--- src/rtl/mem_dump_reader_if.sv ---
`default_nettype none
// ============================================================================
// Module      : mem_dump_reader_if
// Description : Bundles the RAM byte-read handshake (MFA/MOC) and the
//               assembled-word valid/ready stream of mem_dump_reader.
//               master = reader side, slave = RAM model / word consumer side.
// Revision    : 1.0 - initial release
// ============================================================================
interface mem_dump_reader_if;
  // RAM byte-read handshake
  logic        mem_mfa;
  logic        mem_rw;
  logic [7:0]  mem_addr;
  logic [7:0]  mem_din;
  logic        mem_moc;
  // Assembled word stream
  logic        word_valid;
  logic        word_ready;
  logic [31:0] word_data;
  logic [7:0]  word_addr;

  modport master (
    output mem_mfa,
    output mem_rw,
    output mem_addr,
    input  mem_din,
    input  mem_moc,
    output word_valid,
    input  word_ready,
    output word_data,
    output word_addr
  );

  modport slave (
    input  mem_mfa,
    input  mem_rw,
    input  mem_addr,
    output mem_din,
    output mem_moc,
    input  word_valid,
    output word_ready,
    input  word_data,
    input  word_addr
  );
endinterface
`default_nettype wire

--- src/rtl/mem_dump_reader.sv ---
`default_nettype none
// ============================================================================
// Module      : mem_dump_reader
// Description : Walks a word-aligned byte-address window of the RAM, reads
//               four bytes per word over the MFA/MOC handshake, assembles a
//               big-endian 32-bit word and streams it out on valid/ready.
//               All outputs are registered; clr is asynchronous active-low.
// Revision    : 1.0 - initial release
// ============================================================================
module mem_dump_reader #(
  parameter logic [7:0] START_ADDR = 8'd0,
  parameter logic [7:0] LAST_ADDR  = 8'd248
) (
  input  wire logic         clk,
  input  wire logic         clr,
  input  wire logic         start,
  output logic              busy,
  output logic              done,
  mem_dump_reader_if.master bus
);

  localparam logic [7:0] c_WORD_STEP      = 8'd4;
  localparam logic [2:0] c_BYTES_PER_WORD = 3'd4;

  typedef enum logic [2:0] {
    S_IDLE = 3'd0,
    S_REQ  = 3'd1,
    S_GAP  = 3'd2,
    S_EMIT = 3'd3,
    S_DONE = 3'd4
  } state_t;

  state_t      r_state;
  state_t      w_state_next;
  logic [7:0]  r_base;
  logic [7:0]  w_base_next;
  logic [2:0]  r_count;
  logic [2:0]  w_count_next;
  logic [31:0] r_sreg;
  logic [31:0] w_sreg_next;
  logic [7:0]  w_addr_next;

  logic        r_busy;
  logic        r_done;
  logic        r_mfa;
  logic        r_valid;
  logic [7:0]  r_addr;

  // Next-state, window pointer, byte count and shift-register update
  always_comb begin
    w_state_next = r_state;
    w_base_next  = r_base;
    w_count_next = r_count;
    w_sreg_next  = r_sreg;
    case (r_state)
      S_IDLE: begin
        if (start) begin
          w_base_next  = START_ADDR;
          w_count_next = 3'd0;
          w_state_next = S_REQ;
        end
      end
      S_REQ: begin
        // mem_din is only meaningful while a request is completing
        if (bus.mem_moc) begin
          w_sreg_next  = {r_sreg[23:0], bus.mem_din};
          w_count_next = r_count + 3'd1;
          w_state_next = S_GAP;
        end
      end
      S_GAP: begin
        // One idle MFA cycle so the RAM sees each byte as a fresh request
        if (r_count == c_BYTES_PER_WORD) begin
          w_state_next = S_EMIT;
        end else begin
          w_state_next = S_REQ;
        end
      end
      S_EMIT: begin
        if (bus.word_ready) begin
          // Equality compare keeps a window ending at 252 from wrapping
          if (r_base == LAST_ADDR) begin
            w_state_next = S_DONE;
          end else begin
            w_base_next  = r_base + c_WORD_STEP;
            w_count_next = 3'd0;
            w_state_next = S_REQ;
          end
        end
      end
      S_DONE: begin
        w_state_next = S_IDLE;
      end
      default: begin
        w_state_next = S_IDLE;
      end
    endcase
  end

  // Byte address presented with the next request (8-bit modulo)
  assign w_addr_next = w_base_next + {6'd0, w_count_next[1:0]};

  // State register; outputs are registered from the next state so they
  // change on the same edge as the state they describe
  always_ff @(posedge clk or negedge clr) begin
    if (!clr) begin
      r_state <= S_IDLE;
      r_base  <= 8'd0;
      r_count <= 3'd0;
      r_sreg  <= 32'd0;
      r_busy  <= 1'b0;
      r_done  <= 1'b0;
      r_mfa   <= 1'b0;
      r_valid <= 1'b0;
      r_addr  <= 8'd0;
    end else begin
      r_state <= w_state_next;
      r_base  <= w_base_next;
      r_count <= w_count_next;
      r_sreg  <= w_sreg_next;
      r_busy  <= (w_state_next != S_IDLE);
      r_done  <= (w_state_next == S_DONE);
      r_mfa   <= (w_state_next == S_REQ);
      r_valid <= (w_state_next == S_EMIT);
      r_addr  <= w_addr_next;
    end
  end

  assign busy           = r_busy;
  assign done           = r_done;
  assign bus.mem_mfa    = r_mfa;
  assign bus.mem_rw     = 1'b1;
  assign bus.mem_addr   = r_addr;
  assign bus.word_valid = r_valid;
  assign bus.word_data  = r_sreg;
  assign bus.word_addr  = r_base;

endmodule
`default_nettype wire

--- src/flat_wrapper.sv ---
// flat-port wrapper written by rule: the top's interface ports become plain ports
module mem_dump_reader_flat 
#(
  parameter logic [7:0] START_ADDR = 8'd0,
  parameter logic [7:0] LAST_ADDR  = 8'd248
)
  (clk, clr, start, busy, done, bus_mem_mfa, bus_mem_rw, bus_mem_addr, bus_mem_din, bus_mem_moc, bus_word_valid, bus_word_ready, bus_word_data, bus_word_addr);
  mem_dump_reader_if bus_i ();
  input  wire logic clk;
  input  wire logic clr;
  input  wire logic start;
  output logic busy;
  output logic done;
  output wire logic [$bits(bus_i.mem_mfa)-1:0] bus_mem_mfa;
  output wire logic [$bits(bus_i.mem_rw)-1:0] bus_mem_rw;
  output wire logic [$bits(bus_i.mem_addr)-1:0] bus_mem_addr;
  input wire logic [$bits(bus_i.mem_din)-1:0] bus_mem_din;
  input wire logic [$bits(bus_i.mem_moc)-1:0] bus_mem_moc;
  output wire logic [$bits(bus_i.word_valid)-1:0] bus_word_valid;
  input wire logic [$bits(bus_i.word_ready)-1:0] bus_word_ready;
  output wire logic [$bits(bus_i.word_data)-1:0] bus_word_data;
  output wire logic [$bits(bus_i.word_addr)-1:0] bus_word_addr;
  assign bus_mem_mfa = bus_i.mem_mfa;
  assign bus_mem_rw = bus_i.mem_rw;
  assign bus_mem_addr = bus_i.mem_addr;
  assign bus_i.mem_din = bus_mem_din;
  assign bus_i.mem_moc = bus_mem_moc;
  assign bus_word_valid = bus_i.word_valid;
  assign bus_i.word_ready = bus_word_ready;
  assign bus_word_data = bus_i.word_data;
  assign bus_word_addr = bus_i.word_addr;
  mem_dump_reader #(.START_ADDR(START_ADDR), .LAST_ADDR(LAST_ADDR)) u_core (.clk(clk), .clr(clr), .start(start), .busy(busy), .done(done), .bus(bus_i));
endmodule
--- config.mk ---
export PLATFORM = ihp-sg13g2
export DESIGN_NAME = mem_dump_reader_flat
export DESIGN_NICKNAME = d
export VERILOG_FILES = /design/src/rtl/mem_dump_reader_if.sv /design/src/rtl/mem_dump_reader.sv /design/src/flat_wrapper.sv
export SDC_FILE = /design/constraint.sdc
export NUM_CORES = 1
export LEC_CHECK = 0
export BUFFER_PORTS_ARGS = -buffer_cell sg13g2_buf_2
export CORE_AREA = 18 18 116 119
export DETAILED_ROUTE_END_ITERATION = 8
export DIE_AREA = 0 0 134 137
export GPL_ROUTABILITY_DRIVEN = 0
export GPL_TIMING_DRIVEN = 1
export PLACE_DENSITY_LB_ADDON = 0.08
export SLEW_MARGIN = 15
export SYNTH_ARGS = -nofsm -noshare
export SYNTH_HDL_FRONTEND = slang
export SYNTH_SLANG_ARGS = --single-unit
--- constraint.sdc ---
create_clock -name clk -period 1.4 [get_ports clk]
set_clock_uncertainty 0.15 [all_clocks]
set_input_delay 0.28 -clock clk [delete_from_list [all_inputs] [get_ports clk]]
set_output_delay 0.28 -clock clk [all_outputs]
set_load 0.005 [all_outputs]
# After elaboration in Yosys (flattened, before gate mapping)
# Cells that the tools add are included.
# op_classes
bitwise_logic	0
n_div	0
n_mul	0
eq_ne	12
muxes	15
n_reduce_logical	5
add_sub_neg	3
shift	0
order_cmp	0
# op_table
operator	count
3-bit 2-to-1 mux	8
8-bit 2-to-1 mux	3
8-bit one-hot mux with 2 select lines	1
3-bit one-hot mux with 4 select lines	1
3-bit by 2-bit == test with 1-bit output, second input constant	3
3-bit one-hot mux with 3 select lines	1
8-bit by 2-bit adder with 8-bit output	1
8-bit by 3-bit adder with 8-bit output, second input constant	1
8-bit == test, second input constant	1
2-bit inequality test, second input constant	4
3-bit by 1-bit == test with 1-bit output, second input constant	2
3-bit == test, second input constant	2
3-bit nonzero test	2
5-bit AND reduction	1
3-bit by 1-bit adder with 3-bit output, second input constant	1
3-bit zero test	1
2-bit 2-to-1 mux	1
2-bit AND reduction	1
# totals
latch_bits	0
romBits	0
register_bits	58
in_bits	13
ramBits	0
memories	0
word_cells	45

# Longest topological paths before layout
# Gate-level depths: netlist of run 1.
# depth
ltp_word	5
mapped_depth	7
depth_no_buf	6

# Least setup slack after synthesis of run 1
# Ideal clock, no wire load.
# synth_path
path_kind	reg-to-reg
from	register u_core.r_base[3], in the netlist u_core.bus.word_addr[3]
to	register u_core.r_addr[7], in the netlist u_core.bus.mem_addr[7]
t_required_ns	1.125
n_path_buf	0
setup_time_ns	0.125
slack_ns	-0.063
stages_incl_launch_ff	7
arrival_time_ns	1.188
synth_period_minus_slack_ns	1.463
path_cell_list	dfrbpq_1 -> and2_1 -> nand4_1 -> a221oi_1 -> o21ai_1 -> nor4_2 -> xor2_1
# synth_via
elab_chain_len	5
word_cells_on_any_way	10
classes_between	add/sub: 2; eq/ne: 1; mux: 7
# synth_lines
item	line	source
from (decl)	mem_dump_reader.sv:35	logic [7:0] r_base;
from (signal assigned)	mem_dump_reader.sv:118	r_base <= w_base_next;
8-bit by 3-bit adder with 8-bit output / 8-bit == test (equally long branches)	mem_dump_reader.sv:85, mem_dump_reader.sv:82	
8-bit 2-to-1 mux / 3-bit 2-to-1 mux (equally long branches)	mem_dump_reader.sv:82	if (r_base == LAST_ADDR) begin
8-bit 2-to-1 mux / 3-bit 2-to-1 mux (equally long branches)	mem_dump_reader.sv:80	if (bus.word_ready) begin
8-bit one-hot mux with 2 select lines / 3-bit one-hot mux with 3 select lines (equally long branches)	mem_dump_reader.sv:55	case (r_state)
8-bit by 2-bit adder with 8-bit output *	mem_dump_reader.sv:101	assign w_addr_next = w_base_next + {6'd0, w_count_next[1:0]};
net u_core.w_addr_next[7]	mem_dump_reader.sv:41	logic [7:0] w_addr_next;
to (signal assigned)	mem_dump_reader.sv:125	r_addr <= w_addr_next;
to (decl)	mem_dump_reader.sv:47	logic [7:0] r_addr;
# The timed path passes the listed nets; every way through them passes the cells marked *. The select of a mux whose other input is x is not followed.
# A chain may end at the register's enable or synchronous reset.

# Worst setup path after layout of run 1
# layout_path
from	register u_core.r_state[1]
to	register u_core.r_addr[7], in the netlist u_core.bus.mem_addr[7]
# layout_via
elab_chain_len	3
word_cells_on_any_way	6
classes_between	add/sub: 1; eq/ne: 2; mux: 2; reduce/logical: 1
# layout_lines
item	line	source
from (decl)	mem_dump_reader.sv:33	state_t r_state;
from (signal assigned)	mem_dump_reader.sv:117	r_state <= w_state_next;
3-bit by 2-bit == test with 1-bit output, or another cell as far along	mem_dump_reader.sv:55	
3-bit one-hot mux with 3 select lines / 8-bit one-hot mux with 2 select lines (equally long branches)	mem_dump_reader.sv:55	
8-bit by 2-bit adder with 8-bit output *	mem_dump_reader.sv:101	
net u_core.w_addr_next[7]	mem_dump_reader.sv:41	
# The timed path passes the listed nets; every way through them passes the cells marked *.

==> summary.md, run 1 <==
| Metric | Value |
|---|---|
| Status | `finished, violations left` |
| Failing checks | `fanout limit` |
| Share of layout cells above drive strength 1 | `~32%` |
| DRC | `0` |
| FF-to-FF path depth | `6` |
| Count of different cell masters after synthesis | `28` |
| Synth top area cells | `dfrbpq_1 63%, mux2_1 14%, nor2_1 2.3%` |
| Layout area overhead | `36.5%` |
| Pwr Density | `1050 nW/um^2` |
| H-tree depth | `4` |
| Area after DPL | `~5400 sq um` |
| Pins over their fanout limit | `1` |
| Reg2Reg Launch Point | `u_core.r_state[1]` |
| Synth top area share | `~63%` |
| Slew headroom | `90.9%` |
| Commonest cells in the netlist | `57 x dfrbpq_1, 33 x mux2_1, 14 x nor2_1` |
| Initial antenna violation count | `0` |
| Top_reg_cell synth | `dfrbpq_1` |
| Final Total Pwr | `approximately 6.4 mW` |
| Port Buffers | `between 60 and 70` |
| Req. time, crit path | `about 1.5 ns` |
| Die area | `about 18,000 sq um` |
| Synthesized area per cell | `22.3 sq um` |
| Hold depth | `2` |
| Syn. warnings | `1` |
| Clock sinks | `57` |
| Clk pin slew, worst setup/hold paths | `~0.030 ns` |
| Final WL | `8210 microns` |
| Hold path start | `bus_mem_din[4]` |
| Die Y | `between 100 and 150 microns` |
| Gr ovfl total | `0` |
| Fin crit share | `99.6%` |
| Syn_nets | `~210` |
| Max FO, Critical Path | `4` |
| Initial Util | `46.2%` |
| CP Data Arrival Time | `around 1.5 ns` |
| CP Class | `reg2reg` |
| Most common cell in the synthesized netlist | `dfrbpq_1` |
| Number of max-cap violations | `0` |
| Top Ports | `between 60 and 70` |
| Largest net degree at the start of global routing | `17` |
| Unrepaired setup endpoints after global routing | `true` |
| NumNets Final | `353` |
| HP Class | `in2reg` |
| Sequential power share | `53.5%` |
| Mapped cell area | `roughly 4400 sq um` |
| Sw Share | `around 22%` |
| Core area | `roughly 9600 sq um` |
| Final HPWL DP | `just over 6000 microns` |
| Worst-skew pair later-pin latency | `around 0.32 ns` |
| Fin. max-slew vios | `0` |
| GRT Total Usage | `between 6 and 7%` |
| Gate count after technology mapping | `just under 200` |
| Fin crit period | `1.39 ns` |
| Leakage Power | `between 200 and 300 nW` |
| TritonCTS clock tree | `built` |
| Yosys reg bits | `57` |
| Root Buffer Master | `buf_4` |
| VDD IR max | `between 8 and 9 mV` |
| Tap cells | `0` |
| R2r setup slk | `roughly 0.0052 ns` |
| Cell internal pwr | `4.96 mW` |
| Pre-Repair DR Iteration Count | `4` |
| Combinational power share | `25.3%` |
| Die Span X | `134 microns` |
| Wire length of the first global-routing pass | `between 10,000 and 15,000 microns` |
| Routed WL per cell | `roughly 24 microns` |
| Crit. End Element | `flop` |
| WHS | `0.0168 ns` |
| Post-route design area | `6040 sq um` |
| Fmax | `~700 MHz` |
| # rows | `26` |
| Vias per inst | `~5.3` |
| Worst-margin pin slew | `about 0.23 ns` |
| # setup viols final | `0` |
| Reg-to-reg endpoint | `u_core.bus.mem_addr[7]` |
| Diodes inserted | `0` |
| Hold Path Sink | `u_core.bus.word_data[4]` |
| Clock Power Share | `approximately a fifth` |
| Longest Clk Path Bufs | `2` |
| Startpoint types | `flop` |
| Number of buffers created by CTS | `17` |
| Via count | `1,837` |
| Synth area leader | `dfrbpq_1` |
| Sequential area share after synthesis | `between 60% and 70%` |
| Initial detailed-routing violation count | `74` |
| Final Hold Viols | `0` |
| Vias in the first global route | `~1,900` |
| Sw power | `1.41 mW` |
| DRT antenna net count | `0` |
==> logic make-up after synthesis <==
group,synth area share (%)
and+or+nand+nor,14.3
AOI/OAI and AO/OA,4.22
DFF,63.0
other,0.164
buffers and inverters,1.84
muxes,13.5
xor gates and xnor gates,2.95
==> cells in the final DEF, fill, tap and decap left out, drive strengths merged <==
master       count
dfrbpq          57
xnor2            5
or2              7
xor2             4
tiehi            1
nand2            6
nor2            14
nand3            3
and3             1
a221oi           2
inv             14
nand3b           3
dlygate4sd3      8
a21oi            7
or3              1
and4             1
nor2b            4
nor4             4
and2            10
o21ai            5
nand4            3
buf            137
nand2b           5
nor3             6
a21o             3
a22oi            1
mux2            33
==> how the worst max path moves through the flow <==
stage,from,endpoint,cells after the start
4_1_cts,u_core.r_state[0],u_core.bus.mem_addr[3],6
3_5_place_dp,bus_word_ready,u_core.bus.mem_addr[3],7
5_1_grt,u_core.done,u_core.bus.mem_addr[7],6
6_report,u_core.r_state[1],u_core.bus.mem_addr[7],6
2_1_floorplan,u_core.done,u_core.bus.word_data[10],5
3_3_place_gp,bus_word_ready,u_core.bus.mem_addr[7],8
==> worst max-delay path, cell delays in order (launching register included) <==
cell and delay [ns]:
dfrbpq_1 0.22, nor2b_2 0.14, nand4_1 0.14, xor2_1 0.13
or3_1 0.19, nor4_2 0.17, xor2_1 0.12
==> what timing repair did <==
item | 4_1_cts | 5_1_grt
hold buffers | 7 | 1
gates resized for setup | 1 | 18
setup buffers | 0 | 6
pin swaps | 1 | 7
endpoints found under the hold margin | 7 | 1
gates cloned | 0 | 0
setup endpoints to repair | 2 | 29
==> final cells by class <==
| cell class | count | area (sq um) |
|---|---|---|
| multi-input combinational | 128 | 1590 |
| clock buffer | 17 | 392 |
| sequential | 57 | 2800 |
| timing repair buffer | 128 | 1180 |
| inverter | 7 | 38.1 |
| clock inverter | 7 | 38.1 |
| tie | 1 | 7.26 |
| fill | 496 | 3530 |
==> sequential cells by signal, summed over array words and instances (netlist names) <==
signal / flops
u_core.bus.mem_addr: 8
u_core.bus.mem_mfa: 1
u_core.bus.word_addr: 8
u_core.bus.word_data: 32
u_core.bus.word_valid: 1
u_core.busy: 1
u_core.done: 1
u_core.r_count: 3
u_core.r_state: 2
==> power groups by stage <==
stage	logic (mW)	registers, mW	clock network, mW
2_1_floorplan	0.774	3.40	0
3_3_place_gp	1.54	3.41	0
3_5_place_dp	1.56	3.42	0
4_1_cts	1.58	3.41	1.38
5_1_grt	1.77	3.47	1.45
6_report	1.61	3.41	1.35
==> per-layer routing <==
layer / track usage (%) / wire length [microns] / vias up
Metal1: - / - / 1019
Metal2: 15.9 / 4690 / 812
Metal3: 9.77 / 3500 / 6
Metal4: 0 / 18 / 0
Metal5: 0 / 0 / -
==> stage by stage <==
stage                     worst slack (ns)  cells  setup TNS [ns]  utilization (%)
after floorplan                   -0.00270    199         -0.0806                -
after global placement             -0.0546    307          -0.232             56.0
after detailed placement           -0.0809    307          -0.354             56.0
after CTS                         -0.00219    338        -0.00219             61.7
after global routing               -0.0941    345          -0.280             63.1
final                              0.00524    345               0             63.1
No activity file was read; power rests on OpenSTA's default activity.
==> run 2: changes to the inputs <==
--- a/config.mk
+++ b/config.mk
@@ -6,12 +6,14 @@
 export NUM_CORES = 1
 export LEC_CHECK = 0
 export BUFFER_PORTS_ARGS = -buffer_cell sg13g2_buf_2
+export CAP_MARGIN = 20
 export CORE_AREA = 18 18 116 119
 export DETAILED_ROUTE_END_ITERATION = 8
 export DIE_AREA = 0 0 134 137
 export GPL_ROUTABILITY_DRIVEN = 0
 export GPL_TIMING_DRIVEN = 1
 export PLACE_DENSITY_LB_ADDON = 0.08
+export SETUP_SLACK_MARGIN = 0.15
 export SLEW_MARGIN = 15
 export SYNTH_ARGS = -nofsm -noshare
 export SYNTH_HDL_FRONTEND = slang
==> run 2 against run 1 <==
The run still ends with fanout limit unresolved; clock power rose by 7%; count of clock-buffer cells in the layout up 8; cell count is 6.1% higher; sequential power about the same; non-clock buffer count is 13 higher; combinational power is 6% higher; worst setup slack improved by 0.037 ns; sequential share of layout area decreased by 1.6 points; critical endpoint unchanged; largest cell class unchanged; largest power group unchanged; highest routed layer unchanged.
==> summary.md, run 2 (synthesis results as in run 1) <==
| Metric | Value |
|---|---|
| Status | `finished, violations left (unchanged)` |
| Failing checks | `fanout limit (unchanged)` |
| Die area | `18,400 sq um (unchanged)` |
| Unrepaired setup endpoints after global routing | `true (unchanged)` |
| Pins over their fanout limit | `1 (unchanged)` |
| # setup viols final | `0 (unchanged)` |
| Crit path max-delay cell type | `dfrbpq_2 (was dfrbpq_1)` |
| R2r setup slk | `0.04 ns (was 0.005 ns)` |
| Top Ports | `66 (unchanged)` |
| Hold Path Sink | `u_core.bus.word_valid (was u_core.bus.word_data[4])` |
| Fin crit share | `97.0% (was 99.6%)` |
| Number of max-cap violations | `0 (unchanged)` |
| Port Buffers | `64 (unchanged)` |
| Reg-to-reg endpoint | `u_core.bus.mem_addr[7] (unchanged)` |
| DRC | `0 (unchanged)` |
| CP Data Arrival Time | `1.41 ns (was 1.45 ns)` |
| Vias per inst | `5.23 (was 5.32)` |
| Core area | `9580 sq um (unchanged)` |
| Max FO, Critical Path | `5 (was 4)` |
| Final Hold Viols | `0 (unchanged)` |
| Via count | `1,916 (was 1,837)` |
| Die Y | `137 microns (unchanged)` |
| Routed WL per cell | `23.3 microns (was 23.8 microns)` |
| Metal3 Track Usage GR | `10.3% (was 9.77%)` |
| Number of buffers created by CTS | `17 (unchanged)` |
| Pre-Repair DR Iteration Count | `4 (unchanged)` |
| Setup TNS | `0 ns (unchanged)` |
| Area after DPL | `5440 sq um (was 5360 sq um)` |
| Combinational power share | `26.1% (was 25.3%)` |
| Cell internal pwr | `5.12 mW (was 4.96 mW)` |
| Root Buffer Master | `buf_4 (unchanged)` |
| Wire length of the first global-routing pass | `13,400 microns (was 12,600 microns)` |
| Vias in the first global route | `2,131 (was 1,929)` |
| Sequential power share | `52.0% (was 53.5%)` |
| Longest Clk Path Bufs | `2 (unchanged)` |
| Req. time, crit path | `1.46 ns (was 1.45 ns)` |
| Die Span X | `134 microns (unchanged)` |
| Layout area overhead | `41.9% (was 36.5%)` |
| Initial Util | `46.2% (unchanged)` |
| NumNets Final | `366 (was 353)` |
| GRT Metal4 Usage | `0.0748% (was 0%)` |
| H-tree depth | `4 (unchanged)` |
| Slew headroom | `91.5% (was 90.9%)` |
| Grt peak-use layer | `Metal2 (unchanged)` |
| Diodes inserted | `0 (unchanged)` |
| Finished Layout Cells | `366 (was 345)` |
| Fin. max-slew vios | `0 (unchanged)` |
| Largest net degree at the start of global routing | `17 (unchanged)` |
| Gr ovfl total | `0 (unchanged)` |
| Crit. End Element | `flop (unchanged)` |
| Filler cells | `462 (was 496)` |
| FF-to-FF path depth | `8 (was 6)` |
| Fmax | `736 MHz (was 717 MHz)` |
| Number of flip-flops in the largest register | `32 (unchanged)` |
| Sw Share | `22.2% (was 22.1%)` |
| Clk pin slew, worst setup/hold paths | `0.03 ns (about the same)` |
| Share of layout cells above drive strength 1 | `35.2% (was 32.2%)` |
| # rows | `26 (unchanged)` |
| GRT Total Usage | `6.67% (was 6.25%)` |
| Leakage Power | `256 nW (was 262 nW)` |
| Hold depth | `3 (was 2)` |
| VDD IR max | `7.13 mV (was 8.63 mV)` |
| CP Class | `reg2reg (unchanged)` |
| DRT antenna net count | `0 (unchanged)` |
| CP peak stage delay | `0.19 ns (was 0.22 ns)` |
| Worst-skew pair later-pin latency | `0.33 ns (was 0.32 ns)` |
| Most frequent cells in the layout | `80 x buf_2, 55 x buf_1, 48 x dfrbpq_1 (was 76 x buf_2, 55 x dfrbpq_1, 40 x buf_1)` |
| Initial antenna violation count | `0 (unchanged)` |
| Final HPWL DP | `6320 microns (was 6130 microns)` |
| Fin crit period | `1.36 ns (was 1.39 ns)` |
| Worst-margin pin slew | `0.214 ns (was 0.229 ns)` |
| Initial detailed-routing violation count | `89 (was 74)` |
| Commonest non-fill, non-tap cell in the layout | `buf_2 (unchanged)` |
| Grt Metal2 use | `17.0% (was 15.9%)` |
| Sw power | `1.46 mW (was 1.41 mW)` |
| Final WL | `8520 microns (was 8210 microns)` |
| Crit path cell chain | `buf_1 -> nor2_2 -> nor2b_2 -> and4_1 -> o21ai_1 -> buf_2 -> nor4_2 -> xor2_1 (was nor2b_2 -> nand4_1 -> xor2_1 -> or3_1 -> nor4_2 -> xor2_1)` |
| Hold path start | `bus_word_ready (was bus_mem_din[4])` |
| Clock Power Share | `21.9% (was 21.2%)` |
| Clock sinks | `57 (unchanged)` |
| TritonCTS clock tree | `built (unchanged)` |
| Reg2Reg Launch Point | `u_core.done (was u_core.r_state[1])` |
| Pwr Density | `1050 nW/um^2 (about the same)` |
| Tap cells | `0 (unchanged)` |
| Post-route design area | `6280 sq um (was 6040 sq um)` |
| Startpoint types | `flop (unchanged)` |
| HP Class | `in2reg (unchanged)` |
| Placed insts | `313 (was 307)` |
==> run 2: changes by cell type in the layout (fill, tap and decap cells not counted), moves of 2 or more <==
cell,delta
dfrbpq_1,-7
buf_1,+15
nor2b_2,+2
dfrbpq_2,+7
buf_2,+4
buf_8,+3
nor2b_1,-2
==> run 2: worst max-delay path by stage <==
| stage | from | to | slack, ns | depth (start not counted) |
|---|---|---|---|---|
| floorplan | u_core.bus.word_addr[6] | u_core.bus.mem_addr[7] | 0.02 | 6 |
| global placement | bus_word_ready | u_core.bus.mem_addr[7] | -0.07 | 8 |
| detailed placement | bus_word_ready | u_core.bus.mem_addr[7] | -0.09 | 8 |
| CTS | u_core.bus.word_addr[3] | u_core.bus.mem_addr[7] | 0.03 | 7 |
| global route | u_core.bus.word_addr[6] | u_core.bus.mem_addr[7] | -0.11 | 7 |
| finish | u_core.done | u_core.bus.mem_addr[7] | 0.04 | 8 |
==> run 2: per-stage QoR <==
stage / utilization (%) / setup WS (ns) / power, mW / hold WS (ns)
final: 65.6 / 0.0419 / 6.58 / 0.0532
after detailed placement: 56.8 / -0.0892 / 5.02 / 0.160
after global placement: 56.8 / -0.0715 / 4.99 / 0.150
after global routing: 65.6 / -0.112 / 6.93 / 0.0453
after CTS: 64.8 / 0.0288 / 6.59 / 0.0464
after floorplan: - / 0.0229 / 4.19 / 0.122
==> run 2: final cells by class <==
type                    count  area, sq um  area share, %
clock buffers              25          450           7.16
clock inverters             7         38.1          0.606
inverters                   7         39.9          0.635
multi-input cells         128         1620           25.8
flip-flops and latches     57         2810           44.7
tie cells                   1         7.26          0.116
repair buffers            141         1320           21.0
==> run 2: worst max-delay path: cells and delay by family, from the launching register on <==
| family | cells | cell delay [ns] |
|---|---|---|
| buffers and inverters | 2 | 0.19 |
| DFF | 1 | 0.19 |
| and+or+nand+nor | 4 | 0.50 |
| AOI/OAI and AO/OA | 1 | 0.08 |
| xor gates and xnor gates | 1 | 0.12 |
==> run 2: routing by layer <==
metal,routed length [microns],vias to the layer above
Metal4,138,0
Metal3,3540,25
Metal5,0,-
Metal1,-,1053
Metal2,4840,838
==> run 2: power by group through the flow <==
stage	combinational [mW]	clock [mW]	sequential [mW]
after floorplan	0.786	0	3.41
after global placement	1.57	0	3.42
after detailed placement	1.58	0	3.44
after CTS	1.69	1.47	3.43
after global routing	1.90	1.54	3.49
final	1.71	1.44	3.42
==> run 2: what timing repair did <==
action / CTS / global route
setup buffers: 11 / 2
hold buffers: 8 / 0
endpoints found under the setup margin: 39 / 42
pin swaps: 4 / 3
endpoints found under the hold margin: 8 / 0
resized for setup: 15 / 14
==> run 3: changes to the inputs <==
==> constraint.sdc (replaced) <==
create_clock -name clk -period 1.1 [get_ports clk]
set_clock_uncertainty 0.15 [all_clocks]
set_input_delay 0.22 -clock clk [delete_from_list [all_inputs] [get_ports clk]]
set_output_delay 0.22 -clock clk [all_outputs]
set_load 0.005 [all_outputs]
==> run 3 against run 2 <==
The run ends with hold timing, fanout limit, setup timing unresolved; critical path depth shrank 1; die area unchanged; register-to-register slack lost 0.37 ns; flip-flop and latch count did not move; total power rose by 47%; sequential power increased by 28%; via count increased by 12%; sequential share of layout area decreased by 6.2 points; clock power rose by 29%; critical endpoint unchanged.
==> summary.md, run 3 (synthesis results as in run 1) <==
| Metric | Value |
|---|---|
| Status | `finished, violations left (unchanged)` |
| Failing checks | `hold timing, fanout limit, setup timing (was fanout limit)` |
| Pre-Repair DR Iteration Count | `4 (unchanged)` |
| Reg area | `2860 sq um (was 2810 sq um)` |
| DRC | `0 (unchanged)` |
| Top Ports | `66 (unchanged)` |
| Critical path buffers and inverters | `1 (was 2)` |
| Vias per inst | `5.05 (was 5.23)` |
| Hold-fix buffer count after cts | `9 (was 8)` |
| Number of max-cap violations | `0 (unchanged)` |
| Sw Share | `22.7% (was 22.2%)` |
| Clk pin slew, worst setup/hold paths | `0.03 ns (about the same)` |
| HP Class | `in2reg (unchanged)` |
| Sequential power share | `45.4% (was 52.0%)` |
| Via count | `2,147 (was 1,916)` |
| Commonest non-fill, non-tap cell in the layout | `buf_1 (was buf_2)` |
| Clock sinks | `57 (unchanged)` |
| Wire length of the first global-routing pass | `15,100 microns (was 13,400 microns)` |
| Reg2Reg Launch Point | `u_core.bus.word_addr[7] (was u_core.done)` |
| Finished Layout Cells | `425 (was 366)` |
| Area after DPL | `5590 sq um (was 5440 sq um)` |
| Filler cells | `402 (was 462)` |
| CP Data Arrival Time | `1.48 ns (was 1.41 ns)` |
| Longest Clk Path Bufs | `2 (unchanged)` |
| Sw power | `2.20 mW (was 1.46 mW)` |
| Worst-skew pair later-pin latency | `0.33 ns (about the same)` |
| Number of buffers created by CTS | `17 (unchanged)` |
| # rows | `26 (unchanged)` |
| FF-to-FF path depth | `7 (was 8)` |
| H-tree depth | `4 (unchanged)` |
| Clock Power Share | `19.2% (was 21.9%)` |
| Placed insts | `322 (was 313)` |
| Crit path launch | `u_core.bus.word_addr[7] (was u_core.done)` |
| Die Y | `137 microns (unchanged)` |
| Root Buffer Master | `buf_4 (unchanged)` |
| Hold depth | `3 (unchanged)` |
| # setup viols final | `49 (was 0)` |
| Final Total Pwr | `9.69 mW (was 6.58 mW)` |
| Initial Util | `46.2% (unchanged)` |
| Final HPWL DP | `6230 microns (was 6320 microns)` |
| Slew headroom | `90.5% (was 91.5%)` |
| CP peak stage delay | `0.24 ns (was 0.19 ns)` |
| Largest net degree at the start of global routing | `17 (unchanged)` |
| Crit path max-delay cell type | `a221oi_1 (was dfrbpq_2)` |
| CP Depth | `7 (was 8)` |
| Cell internal pwr | `7.49 mW (was 5.12 mW)` |
| DRT antenna net count | `0 (unchanged)` |
| WHS | `-0.00689 ns (was 0.0532 ns)` |
| Setup ws final | `-0.329 ns (was 0.0419 ns)` |
| Pins over their fanout limit | `1 (unchanged)` |
| Crit path cell chain | `and2_1 -> nand4_1 -> a221oi_1 -> o21ai_1 -> buf_2 -> nor4_2 -> xor2_1 (was buf_1 -> nor2_2 -> nor2b_2 -> and4_1 -> o21ai_1 -> buf_2 -> nor4_2 -> xor2_1)` |
| Final Hold Viols | `1 (was 0)` |
| Fin crit share | `130% (was 97.0%)` |
| Startpoint types | `flop (unchanged)` |
| Post-route design area | `7430 sq um (was 6280 sq um)` |
| Die area | `18,400 sq um (unchanged)` |
| Wl on Metal2 | `5530 microns (was 4840 microns)` |
| Unrepaired setup endpoints after global routing | `true (unchanged)` |
| NumNets Final | `425 (was 366)` |
| Crit. End Element | `flop (unchanged)` |
| Req. time, crit path | `1.15 ns (was 1.46 ns)` |
| Routed WL per cell | `22.9 microns (was 23.3 microns)` |
| CP Class | `reg2reg (unchanged)` |
| TritonCTS clock tree | `built (unchanged)` |
| Final Core Density | `77.6% (was 65.6%)` |
| Tap cells | `0 (unchanged)` |
| Vias in the first global route | `2,353 (was 2,131)` |
| Max FO, Critical Path | `5 (unchanged)` |
| Initial detailed-routing violation count | `110 (was 89)` |
| Core area | `9580 sq um (unchanged)` |
| Layout area overhead | `67.8% (was 41.9%)` |
| Number of flip-flops in the largest register | `32 (unchanged)` |
| Combinational power share | `35.5% (was 26.1%)` |
| Port Buffers | `64 (unchanged)` |
| Fmax | `700 MHz (was 736 MHz)` |
| Final WL | `9730 microns (was 8520 microns)` |
| Multi-input logic area | `1680 sq um (was 1620 sq um)` |
| WL Metal4 | `64 microns (was 138 microns)` |
| DR WL Metal3 | `4130 microns (was 3540 microns)` |
| Fin crit period | `1.43 ns (was 1.36 ns)` |
| Diodes inserted | `0 (unchanged)` |
| Setup TNS | `-6.69 ns (was 0 ns)` |
| VDD IR max | `19.4 mV (was 7.13 mV)` |
| Fin. max-slew vios | `0 (unchanged)` |
| GRT Total Usage | `7.47% (was 6.67%)` |
| Pwr Density | `1300 nW/um^2 (was 1050 nW/um^2)` |
| Leakage Power | `208 nW (was 256 nW)` |
| Worst path top cell family by delay | `simple AND/OR/NAND/NOR gates (unchanged)` |
| Initial antenna violation count | `0 (unchanged)` |
| Worst-margin pin slew | `0.239 ns (was 0.214 ns)` |
| Gr ovfl total | `0 (unchanged)` |
| Most frequent cells in the layout | `89 x buf_1, 71 x buf_2, 47 x buf_8 (was 80 x buf_2, 55 x buf_1, 48 x dfrbpq_1)` |
| Hold path start | `bus_word_ready (unchanged)` |
| Share of layout cells above drive strength 1 | `45.6% (was 35.2%)` |
| Die Span X | `134 microns (unchanged)` |
==> run 3: changes by cell type in the layout (fill, tap and decap cells not counted), sizes merged <==
cell and delta:
dlygate4sd3 +1, buf +58
==> run 3: final timing paths <==
kind                                       endpoint  slack, ns
min reg2reg                       u_core.r_count[2]       0.16
max reg2reg                  u_core.bus.mem_addr[7]      -0.33
max in group asynchronous    u_core.bus.mem_addr[5]       0.37
max                          u_core.bus.mem_addr[7]      -0.33
min in group asynchronous  u_core.bus.word_data[31]       0.06
min                           u_core.bus.word_valid     -0.007
==> run 3: cell type report <==
type,count,area share (%)
clock buffer,25,6.05
clock inverter,7,0.513
inverter,7,0.635
multi-input combinational,128,22.6
sequential,57,38.5
tie,1,0.0976
timing repair buffer,200,31.6
==> run 3: worst register-to-register path: stages (launching register included) <==
cell      delay (ns)
dfrbpq_2        0.18
and2_1          0.09
nand4_1         0.16
a221oi_1        0.24
o21ai_1         0.11
buf_2           0.11
nor4_2          0.12
xor2_1          0.13
==> run 3: power groups by stage <==
stage          Clock (mW)  Combinational [mW]  Sequential, mW
6_report             1.86                3.44            4.39
3_3_place_gp            0                2.11            4.35
3_5_place_dp            0                2.14            4.36
2_1_floorplan           0                1.17            4.35
4_1_cts              1.88                2.81            4.35
5_1_grt              2.01                3.72            4.47
==> run 3: metrics by stage <==
step	setup slack, ns	hold slack, ns
after floorplan	-0.277	0.122
after global placement	-0.294	0.137
after detailed placement	-0.296	0.139
after CTS	-0.246	-0.00118
after global routing	-0.445	-0.0233
final	-0.329	-0.00689
==> run 3: metal layers <==
| metal | up-vias | track usage, % | part of all wire (%) |
|---|---|---|---|
| Metal3 | 17 | 11.9 | 42 |
| Metal1 | 1176 | - | - |
| Metal4 | 2 | 0 | 0.66 |
| Metal2 | 952 | 18.6 | 57 |
| Metal5 | - | 0 | 0.092 |
==> run 3: repair_timing <==
| action | 4_1_cts | 5_1_grt |
|---|---|---|
| setup endpoints to repair | 102 | 108 |
| setup buffers | 47 | 15 |
| hold endpoints to repair | 11 | 1 |
| gates cloned | 0 | 0 |
| gates resized for setup | 72 | 45 |
| pin swaps | 14 | 24 |
